==> src/rtl/pixel_io_pkg.sv <==
// Shared definitions for the pad-side transfer controller.
// Holds the FSM state type and the default parameter values used by
// pixel_io_ctrl and its testbench.
package pixel_io_pkg;

    localparam int PIO_DW          = 8;
    localparam int PIO_SYNC_STAGES = 2;
    localparam int PIO_SETUP_CYC   = 2;

    typedef enum logic [2:0] {
        IDLE     = 3'd0,
        WR_HOLD  = 3'd1,
        RD_WAIT  = 3'd2,
        RD_SETUP = 3'd3,
        ACK_HI   = 3'd4
    } pio_state_t;

endpackage

==> src/rtl/io_sync.sv <==
// Single-bit input synchroniser: a STAGES-deep chain of flops with
// asynchronous active-high reset to 0.
// Ports:
//   clk_i - destination clock
//   rst_i - asynchronous active-high reset
//   d_i   - asynchronous input from the pad
//   q_o   - synchronised output (last flop of the chain)
module io_sync #(
    parameter int STAGES = 2
) (
    input  logic clk_i,
    input  logic rst_i,
    input  logic d_i,
    output logic q_o
);

    logic [STAGES-1:0] sync_q;

    always_ff @(posedge clk_i or posedge rst_i) begin
        if (rst_i) begin
            sync_q <= '0;
        end else begin
            sync_q <= {sync_q[STAGES-2:0], d_i};
        end
    end

    assign q_o = sync_q[STAGES-1];

endmodule

==> src/rtl/pixel_io_ctrl.sv <==
// Host-side transfer controller behind the pad ring. Converts the host's
// asynchronous 4-phase req/ack protocol on a half-duplex 8-bit pad bus into
// valid/ready streams: pixels in (dir=0), edge results out (dir=1).
//
// Stream handshakes: a beat transfers on a rising clk edge where valid and
// ready are both 1; the producer holds valid and data stable until then.
//
// Ports:
//   clk, reset          - core clock, asynchronous active-high reset
//   req_pad, dir_pad    - asynchronous host request / direction pads
//   ack_pad             - registered ack to the output pad
//   bus_in/bus_out      - data pad DataIn / DataOut
//   bus_en              - data pad output enable (1 = chip drives)
//   pix_data/valid/ready- pixel stream to the core
//   res_data/valid/ready- result stream from the core
//   proto_err           - sticky: host dropped req before ack
//   dbg_state           - current FSM state, for observation only
module pixel_io_ctrl
    import pixel_io_pkg::*;
#(
    parameter int DW          = PIO_DW,
    parameter int SYNC_STAGES = PIO_SYNC_STAGES,
    parameter int SETUP_CYC   = PIO_SETUP_CYC
) (
    input  logic          clk,
    input  logic          reset,
    input  logic          req_pad,
    input  logic          dir_pad,
    output logic          ack_pad,
    input  logic [DW-1:0] bus_in,
    output logic [DW-1:0] bus_out,
    output logic          bus_en,
    output logic [DW-1:0] pix_data,
    output logic          pix_valid,
    input  logic          pix_ready,
    input  logic [DW-1:0] res_data,
    input  logic          res_valid,
    output logic          res_ready,
    output logic          proto_err,
    output pio_state_t    dbg_state
);

    localparam int CNT_W = (SETUP_CYC > 1) ? $clog2(SETUP_CYC) : 1;
    localparam logic [CNT_W-1:0] CNT_LAST = CNT_W'(SETUP_CYC - 1);

    logic req_s;
    logic dir_s;

    io_sync #(.STAGES(SYNC_STAGES)) u_req_sync (
        .clk_i (clk),
        .rst_i (reset),
        .d_i   (req_pad),
        .q_o   (req_s)
    );

    io_sync #(.STAGES(SYNC_STAGES)) u_dir_sync (
        .clk_i (clk),
        .rst_i (reset),
        .d_i   (dir_pad),
        .q_o   (dir_s)
    );

    pio_state_t       state_q, state_d;
    logic             ack_q, ack_d;
    logic             bus_en_q, bus_en_d;
    logic [DW-1:0]    bus_out_q, bus_out_d;
    logic [DW-1:0]    pix_data_q, pix_data_d;
    logic             pix_valid_q, pix_valid_d;
    logic             res_ready_q, res_ready_d;
    logic             proto_err_q, proto_err_d;
    logic [CNT_W-1:0] cnt_q, cnt_d;

    always_ff @(posedge clk or posedge reset) begin
        if (reset) begin
            state_q     <= IDLE;
            ack_q       <= 1'b0;
            bus_en_q    <= 1'b0;
            bus_out_q   <= '0;
            pix_data_q  <= '0;
            pix_valid_q <= 1'b0;
            res_ready_q <= 1'b0;
            proto_err_q <= 1'b0;
            cnt_q       <= '0;
        end else begin
            state_q     <= state_d;
            ack_q       <= ack_d;
            bus_en_q    <= bus_en_d;
            bus_out_q   <= bus_out_d;
            pix_data_q  <= pix_data_d;
            pix_valid_q <= pix_valid_d;
            res_ready_q <= res_ready_d;
            proto_err_q <= proto_err_d;
            cnt_q       <= cnt_d;
        end
    end

    always_comb begin
        state_d     = state_q;
        ack_d       = ack_q;
        bus_en_d    = bus_en_q;
        bus_out_d   = bus_out_q;
        pix_data_d  = pix_data_q;
        pix_valid_d = pix_valid_q;
        res_ready_d = res_ready_q;
        proto_err_d = proto_err_q;
        cnt_d       = cnt_q;

        case (state_q)
            IDLE: begin
                // dir_s is only looked at here; later changes are ignored.
                if (req_s) begin
                    if (!dir_s) begin
                        pix_data_d  = bus_in;
                        pix_valid_d = 1'b1;
                        state_d     = WR_HOLD;
                    end else begin
                        res_ready_d = 1'b1;
                        state_d     = RD_WAIT;
                    end
                end
            end
            WR_HOLD: begin
                // The pixel is always delivered; an early req drop only
                // skips the ack phase.
                if (pix_valid_q && pix_ready) begin
                    pix_valid_d = 1'b0;
                    if (req_s) begin
                        ack_d   = 1'b1;
                        state_d = ACK_HI;
                    end else begin
                        proto_err_d = 1'b1;
                        state_d     = IDLE;
                    end
                end
            end
            RD_WAIT: begin
                // A result offered on the same edge is taken before the
                // abort check so the core never loses a beat it handed over.
                if (res_valid && res_ready_q) begin
                    bus_out_d   = res_data;
                    bus_en_d    = 1'b1;
                    res_ready_d = 1'b0;
                    cnt_d       = '0;
                    state_d     = RD_SETUP;
                end else if (!req_s) begin
                    proto_err_d = 1'b1;
                    res_ready_d = 1'b0;
                    state_d     = IDLE;
                end
            end
            RD_SETUP: begin
                if (cnt_q == CNT_LAST) begin
                    ack_d   = 1'b1;
                    state_d = ACK_HI;
                end else begin
                    cnt_d = cnt_q + CNT_W'(1);
                end
            end
            ACK_HI: begin
                if (!req_s) begin
                    ack_d    = 1'b0;
                    bus_en_d = 1'b0;
                    state_d  = IDLE;
                end
            end
            default: begin
                state_d = IDLE;
            end
        endcase
    end

    assign ack_pad   = ack_q;
    assign bus_en    = bus_en_q;
    assign bus_out   = bus_out_q;
    assign pix_data  = pix_data_q;
    assign pix_valid = pix_valid_q;
    assign res_ready = res_ready_q;
    assign proto_err = proto_err_q;
    assign dbg_state = state_q;

endmodule

==> config.mk <==
export PLATFORM = ihp-sg13g2
export DESIGN_NAME = pixel_io_ctrl
export DESIGN_NICKNAME = d
export VERILOG_FILES = /design/src/rtl/pixel_io_pkg.sv /design/src/rtl/io_sync.sv /design/src/rtl/pixel_io_ctrl.sv
export SDC_FILE = /design/constraint.sdc
export NUM_CORES = 1
export LEC_CHECK = 0
export BUFFER_PORTS_ARGS = -buffer_cell sg13g2_buf_1
export CAP_MARGIN = 10
export CORE_UTILIZATION = 53
export DETAILED_ROUTE_END_ITERATION = 16
export PLACE_DENSITY_LB_ADDON = 0.2
export SETUP_SLACK_MARGIN = 0.15
export SLEW_MARGIN = 5
export SYNTH_ARGS = -nofsm -noshare
export SYNTH_HDL_FRONTEND = slang
export SYNTH_SLANG_ARGS = --single-unit
==> constraint.sdc <==
create_clock -name clk -period 1.7 [get_ports clk]
set_clock_uncertainty 0.05 [all_clocks]
set_input_delay 0.34 -clock clk [delete_from_list [all_inputs] [get_ports clk]]
set_output_delay 0.34 -clock clk [all_outputs]
set_load 0.02 [all_outputs]
=== Word level (Yosys, flattened, before mapping) ===
Cells that the tools add are included.

* Bits in registers: 29
* Latch bits: 0
* RAM bits: 0
* Bits in read-only memories: 0
* Output and inout bits: 24
* Memories: 0

* Add/sub/neg operators: 1
* Multipliers: 0
* Divide/modulo/power cells: 0
* $lt $le $gt $ge: 0
* Equality and inequality tests: 14
* Shift-type cells: 0
* Multiplexer cells: 30
* Bitwise operators: 1
* Reductions and logical operators: 18

{| class="wikitable"
|+ Operators by type and width
! operator !! count
|-
| 2-to-1 mux 3 bit || 6
|-
| 2-to-1 mux 1 bit || 16
|-
| case mux 3 bit (5 select lines) || 1
|-
| inequality test 2 bit (second input constant) || 6
|-
| AND reduction 3 bit || 4
|-
| case mux 1 bit (2 select lines) || 5
|-
| nonzero test 2 bit || 5
|-
| AND reduction 4 bit || 2
|-
| == test 3 x 2 -> 1 bit (second input constant) || 2
|-
| inequality test 2 x 1 -> 1 bit (second input constant) || 3
|-
| AND reduction 5 bit || 1
|-
| AND reduction 2 bit || 2
|-
| == test 3 x 1 -> 1 bit (second input constant) || 1
|-
| == test 3 bit (second input constant) || 1
|-
| zero test 3 bit || 1
|-
| inequality test 3 bit (second input constant) || 1
|-
| case mux 1 bit (3 select lines) || 1
|-
| nonzero test 3 bit || 1
|-
| logical AND 1 bit || 2
|-
| 2-to-1 mux 2 bit || 1
|-
| adder 1 bit (second input constant) || 1
|-
| NOT 1 bit || 1
|}

=== Longest topological paths before layout ===
Gate-level depths: netlist of run 1.

* Word-level depth: 3
* Depth in mapped cells: 6
* Mapped depth without buffers: 4

=== Cells and area by module ===
A second synthesis of run 1 with hierarchy kept.

* Cells, all modules: 101
* Area, all modules: 2264.2 um^2

{| class="wikitable"
|+ By module, submodules not included
! module !! instances !! cells an instance !! area each (um^2)
|-
| pixel_io_ctrl || 1 || 95 || 2053.7
|-
| io_sync || 2 || 3 || 105.2
|}

=== Least setup slack after synthesis of run 1 ===
Ideal clock, no wire load.

* Path kind: reg2reg
* Start: reg state_q[1], in the netlist dbg_state[1]
* End: reg bus_out_q[0], in the netlist bus_out[0]
* Library setup time: 0.122 ns
* Arrival: 0.885 ns
* Data required time: 1.528 ns
* Path slack: 0.643 ns
* Cell stages (with the launch flop): 6
* Path buffers: 2
* Clock period less this slack: 1.057 ns
* Path through: dfrbpq_1 -> buf_16 -> nand2b_2 -> nor3_1 -> buf_4 -> mux2_1

* Cells in the longest elaborated chain, start to end: 2

{| class="wikitable"
|+ Ends and longest elaborated chain
! item !! RTL line !! source
|-
| from (decl) || pixel_io_ctrl.sv:63 || <nowiki>pio_state_t state_q, state_d;</nowiki>
|-
| from (signal assigned) || pixel_io_ctrl.sv:85 || <nowiki>state_q <= state_d;</nowiki>
|-
| == test 3 x 2 -> 1 bit || pixel_io_ctrl.sv:108 || <nowiki>case (state_q)</nowiki>
|-
| AND reduction 2 bit (no line) || n/a ||
|-
| to (signal assigned) || pixel_io_ctrl.sv:88 || <nowiki>bus_out_q <= bus_out_d;</nowiki>
|-
| to (decl) || pixel_io_ctrl.sv:66 || <nowiki>logic [DW-1:0] bus_out_q, bus_out_d;</nowiki>
|}

Every way passes these cells.
A chain may end at the register's enable or synchronous reset.

=== Worst setup path in the final report of run 1 ===
* Start: reg state_q[0], in the netlist dbg_state[0]
* End: reg bus_out_q[1], in the netlist bus_out[1]

The elaborated chain is that of the path after synthesis.

==> flow_summary_export.csv, run 1 <==
group,metric,value,unit
clock_tree,clkTransAtPathRegs,0.05,ns
sta,setup_viol,0,
final_layout,fin_nets,183,
power_and_ir_drop,power_density,906.8,nW/um2
final_layout,drive_above_1_share,7.407,%
place,pre_cts_slack,0.3513,ns
floorplanning,ioPinCount,46,
sta,clock.fmax,0.7816,GHz
synthesis,ys_seq_elements,29,
routing,vias_per_cell,5.562,
clock_tree,postCtsSetupBuffers,0,
routing,final_antenna_net_count,0,
routing,dr_total_vias,901,
routing,drcViolationCount,0,
sta,setup_tns,0,ns
routing,drtIter0Drc,67,
synthesis,synthesis.nets,122,
sta,tightestPinTransition,0.2402,ns
clock_tree,cts_resized,0,
global_route,globalRoutemetal4Util,0.1493,%
synthesis,ys_warn_count,1,
floorplanning,initial_core_util,57.46,%
place,place_congestion,0.5368,
run,maxCapViolations,0,
global_route,grt_use_metal2,16.67,%
place,dpl.cell_count,150,
critical_path,r2r_start,"dbg_state[0]$_DFFE_PP0P_",
floorplanning,nWellTaps,0,
critical_path,crit_required,1.75,ns
clock_tree,clk_path_buf_depth,2,
routing,routed_wl,3.941,mm
min_path,hold_path_class,"input port to flip-flop",
critical_path,reg2regPathDepth,4,
global_route,antenna_found_initial,0,
global_route,grt_pass1_wl,6.249,mm
synthesis,netlist_instances,100,
run_status,status,"finished clean",
global_route,track_usage,6.098,%
clock_tree,cts-root-buf,"buf_2",
min_path,hold_start,"req_pad",
floorplanning,die_h,99.95,um
synthesis,synth_area,2235,um2
sta,fin_crit,1.279,ns
synthesis,yosysSeqAreaShare,63.56,%
sta,rsz0062_at_grt,"no",
synthesis,synthFlopType,"dfrbpq_1",
clock_tree,clock-sinks,29,
clock_tree,cts_hold_buf,0,
synthesis,yosysTopAreaCell,"dfrbpq_1",
critical_path,regToRegEndpoint,"bus_out[1]$_DFFE_PP0P_",
critical_path,r2r_slack,0.42,ns
clock_tree,cts_made_buffers,9,
place,post-dp-hpwl,3.121,mm
clock_tree,h-tree-depth,3,
clock_tree,clk_latency,0.23,ns
synthesis,post_synth.cell_area_avg,22.35,um2
synthesis,synth_cell_type_count,22,
floorplanning,dieArea,9989,um2
critical_path,crit_path_start_kind,"flip-flop",
final_layout,syn_to_final_growth,18.51,%
synthesis,synth_area_leaders,"dfrbpq_1 64%, mux2_1 13%, a21oi_1 3.2%, buf_16 2.0%, nor2_1 1.9%",
sta,final-hold-violation-count,0,
final_layout,num_antenna_cells,0,
min_path,holdPathEnd,"u_req_sync.sync_q[0]$_DFF_PP0_",
power_and_ir_drop,leakage,91.56,nW
routing,wl_per_cell,24.33,um
critical_path,crit_fanout,8,
sta,drv_fanout,0,
synthesis,yosysMostFrequentCell,"dfrbpq_1",
final_layout,final_area,2649,um2
routing,first_pass_iters,4,
floorplanning,die_w,99.95,um
place,place_area,2551,um2
min_path,min_path_cells,1,
synthesis,yosys-top-cells-count,"29 x dfrbpq_1, 16 x mux2_1, 8 x a21oi_1",
global_route,top_usage_layer,"Metal2",
global_route,overflow,0,
sta,finalCritPeriodShare,75.26,%
floorplanning,core_area,3890,um2
critical_path,critical_path_class,"flip-flop to flip-flop",
global_route,metal3_usage,8.592,%
power_and_ir_drop,vdd_ir_drop_max,5.322,mV
global_route,first_global_vias,959,
critical_path,end_kind,"flip-flop",
clock_tree,cts_tree,"built",
sta,slew_headroom,90.42,%
global_route,grt_max_degree,9,
final_layout,final_cells,162,
sta,report.final.slew_viol_count,0,
floorplanning,num_rows,16,
place,port-buffer-count,45,
sta,finalWorstSetupSlack,0.4206,ns
synthesis,synth_top_cell_area_share,63.56,%
critical_path,arrival,1.33,ns
critical_path,timing.critical_path.from,"dbg_state[0]$_DFFE_PP0P_",
per-layer routing:
layer   wire (um)  up-vias
Metal3       1617       27
Metal4        148        0
Metal5          0        -
Metal1          -      486
Metal2       2174      388
logic make-up after synthesis:
logic type | share of synthesized area [%]
flops | 63.56
compound gates | 6.492
simple gates | 12.18
mux | 12.99
buf+inv | 4.789
layout by cell type, fill, tap and decap left out, drive strengths merged:
cell type / Yosys / final
buf: 3 / 62
dfrbpq: 29 / 29
mux2: 16 / 16
inv: 7 / 10
a21oi: 8 / 8
nor2: 6 / 6
nand2: 6 / 6
nor3: 5 / 5
nand3: 4 / 4
o21ai: 4 / 4
nor2b: 3 / 3
nand2b: 3 / 3
a21o: 2 / 2
nand3b: 1 / 1
and2: 1 / 1
nand4: 1 / 1
a22oi: 1 / 1
registers in the layout, indices dropped and copies added, names as in the netlist:
name and flops:
ack_pad 1, bus_en 1, bus_out 8, cnt_q 1, dbg_state 3, pix_data 8
pix_valid 1, proto_err 1, res_ready 1, u_dir_sync.sync_q 2, u_req_sync.sync_q 2
worst max path at each step:
| stage | endpoint | slack (ns) | depth (start not counted) |
|---|---|---|---|
| after detailed placement | bus_out[1]$_DFFE_PP0P_ | 0.35 | 5 |
| after global routing | bus_out[1]$_DFFE_PP0P_ | 0.31 | 4 |
| final | bus_out[1]$_DFFE_PP0P_ | 0.42 | 4 |
| after floorplan | ack_pad$_DFFE_PP0P_ | 0.60 | 1 |
| after global placement | bus_out[7]$_DFFE_PP0P_ | 0.39 | 5 |
| after CTS | bus_out[1]$_DFFE_PP0P_ | 0.43 | 4 |
per-stage QoR:
| stage | power [W] | hold slack (ns) | util, % |
|---|---|---|---|
| 6_report | 0.002402 | 0.1410 | 68.10 |
| 2_1_floorplan | 0.001959 | 0.1336 | - |
| 3_3_place_gp | 0.002136 | 0.1337 | 65.58 |
| 4_1_cts | 0.002426 | 0.1369 | 68.10 |
| 5_1_grt | 0.002540 | 0.1079 | 68.10 |
| 3_5_place_dp | 0.002168 | 0.1342 | 65.58 |
report_power, final:
group	switching [W]	internal, W
logic	0.000412	0.000304
clock network	0.000149	0.000109
registers	0.000122	0.00131
total	0.000682	0.00172
worst max-delay path, cell delays in order, from the launching register on:
cell      delay, ns
dfrbpq_1       0.24
nand2b_2       0.16
nor3_1         0.23
buf_1          0.27
mux2_1         0.21
cell type report:
| cell class | count | area (um2) |
|---|---|---|
| flip-flops and latches | 29 | 1421 |
| fillers | 186 | 1241 |
| multi-input cells | 61 | 707.6 |
| repair buffers | 53 | 384.7 |
| clock buffers | 9 | 81.65 |
| inverters | 7 | 38.10 |
| clock inverters | 3 | 16.33 |
Note: power is estimated with default switching activity, not from simulation.
==> inputs of run 2 (changes only) <==
- CORE_UTILIZATION: 53 -> 50
- clock period: 1.7 -> 1.2 ns (I/O delays scaled with it)
==> run 2 against run 1 <==
  * Non-clock buffer count is 10 higher
  * Routed wire length is 3.5% higher
  * Clock power is 60% higher
  * Critical endpoint is now res_ready$_DFFE_PP0P_
  * Register-to-register slack worse by 0.21 ns
  * Flip-flop and latch count stayed put
  * Fmax is 29% higher
==> flow_summary_export.csv, run 2 (synthesis gave the netlist of run 1 again) <==
group,metric,value,unit
run_status,status,"finished clean",
floorplanning,nWellTaps,0,
critical_path,crit_fanout,7,
routing,final_antenna_net_count,0,
floorplanning,die_h,101.9,um
global_route,grt_max_degree,9,
clock_tree,clkTransAtPathRegs,0.05,ns
run,maxCapViolations,0,
clock_tree,cts-root-buf,"buf_2",
final_layout,multi_input_area,714.9,um2
global_route,grt_pass1_wl,6.415,mm
sta,drv_fanout,0,
place,post-dp-hpwl,3.078,mm
floorplanning,core_area,4257,um2
routing,wl_per_cell,23.18,um
final_layout,final_cells,176,
critical_path,slowest_delay,0.22,ns
sta,tightestPinTransition,0.2175,ns
global_route,track_usage,5.847,%
place,dpl.cell_count,152,
routing,vias_per_cell,5.318,
routing,dr_total_vias,936,
critical_path,critical_path_class,"flip-flop to flip-flop",
critical_path,crit_buf_inv,2,
final_layout,nFillCells,212,
clock_tree,cts_tree,"built",
routing,drcViolationCount,0,
floorplanning,ioPinCount,46,
routing,first_pass_iters,4,
final_layout,register_area,1422,um2
global_route,overflow,0,
sta,setup_viol,0,
final_layout,layout_common_cells,"61 x buf_1, 28 x dfrbpq_1, 16 x mux2_1",
place,place_area,2586,um2
critical_path,crit_path_top_delay_cell,"dfrbpq_2",
clock_tree,clock-sinks,29,
final_layout,fin_nets,193,
sta,fin_crit,0.9882,ns
final_layout,syn_to_final_growth,25.81,%
sta,holdWs,0.04444,ns
sta,setup_tns,0,ns
sta,finalWorstSetupSlack,0.2118,ns
final_layout,drive_above_1_share,10.80,%
critical_path,end_kind,"flip-flop",
power_and_ir_drop,leakage,105.8,nW
critical_path,crit_required,1.24,ns
final_layout,final_common_cell,"buf_1",
critical_path,path_cells,"buf_2 > nor3_2 > buf_1 > nand3_1 > o21ai_1",
routing,drtIter0Drc,58,
final_layout,num_antenna_cells,0,
clock_tree,clk_path_buf_depth,2,
clock_tree,cts_made_buffers,9,
critical_path,cp_top_family,"simple AND/OR/NAND/NOR gates",
floorplanning,num_rows,17,
floorplanning,die_w,101.9,um
min_path,hold_path_class,"input port to flip-flop",
sta,report.final.slew_viol_count,0,
power_and_ir_drop,vdd_ir_drop_max,11.83,mV
global_route,antenna_found_initial,0,
sta,final-hold-violation-count,0,
critical_path,arrival,1.03,ns
clock_tree,h-tree-depth,3,
floorplanning,initial_core_util,52.51,%
final_layout,final_area,2812,um2
sta,rsz0062_at_grt,"no",
sta,slew_headroom,91.32,%
sta,clock.fmax,1.012,GHz
clock_tree,clk_latency,0.23,ns
place,port-buffer-count,45,
place,place_congestion,0.5107,
floorplanning,dieArea,10380,um2
place,pre_cts_slack,0.08066,ns
sta,finalCritPeriodShare,82.35,%
global_route,first_global_vias,963,
routing,routed_wl,4.079,mm
power_and_ir_drop,power_density,1264,nW/um2
critical_path,crit_path_start_kind,"flip-flop",
-- run 2: cell count changes in the layout (fill, tap and decap cells not counted) --
cell	delta
buf_1	+8
buf_2	+2
buf_4	+1
buf_8	+2
dfrbpq_1	-1
dfrbpq_2	+1
dlygate4sd3_1	+1
nor3_1	-1
nor3_2	+1
-- run 2: final timing paths --
kind	startpoint	end	slack [ns]	cells after the start
max in group asynchronous	reset	bus_out[2]$_DFFE_PP0P_	0.52	3
hold reg to reg	u_req_sync.sync_q[0]$_DFF_PP0_	u_req_sync.sync_q[1]$_DFF_PP0_	0.15	0
min in group asynchronous	reset	bus_out[0]$_DFFE_PP0P_	0.29	2
hold / removal	req_pad	u_req_sync.sync_q[0]$_DFF_PP0_	0.04	1
setup / recovery	dbg_state[1]$_DFFE_PP0P_	res_ready$_DFFE_PP0P_	0.21	5
setup reg to reg	dbg_state[1]$_DFFE_PP0P_	res_ready$_DFFE_PP0P_	0.21	5
-- run 2: cell type report --
class / instances / area share [%]
flip-flops and latches: 29 / 50.58
repair buffers: 63 / 18.13
multi-input cells: 61 / 25.42
inverters: 7 / 1.355
clock buffers: 13 / 3.935
clock inverters: 3 / 0.5806
-- run 2: layer usage --
layer,vias to the layer above,share of wire (%),GRT usage (%),routed length [um]
Metal1,511,-,-,-
Metal2,398,58,16.62,2361
Metal3,27,39,7.879,1577
Metal4,0,3.4,0.1401,140
Metal5,-,0,0,0
-- run 2: power by group --
part | internal (W) | total [W] | switching [W]
Combinational | 0.000507 | 0.00113 | 0.000619
Sequential | 0.00185 | 0.00202 | 0.000162
Clock | 0.000191 | 0.000411 | 0.000219
-- run 2: metrics by stage --
| stage | utilization, % | power, W |
|---|---|---|
| finish | 66.07 | 0.003554 |
| global placement | 60.74 | 0.003060 |
| floorplan | - | 0.002778 |
| global route | 66.07 | 0.003770 |
| CTS | 64.45 | 0.003519 |
| detailed placement | 60.74 | 0.003089 |
-- run 2: what timing repair did --
item / in CTS / in global routing
endpoints found under the setup margin: 18 / 19
endpoints found under the hold margin: 0 / 1
gates resized for setup: 1 / 1
hold buffers: 0 / 1
setup buffers: 1 / 6
pin swaps: 1 / 3
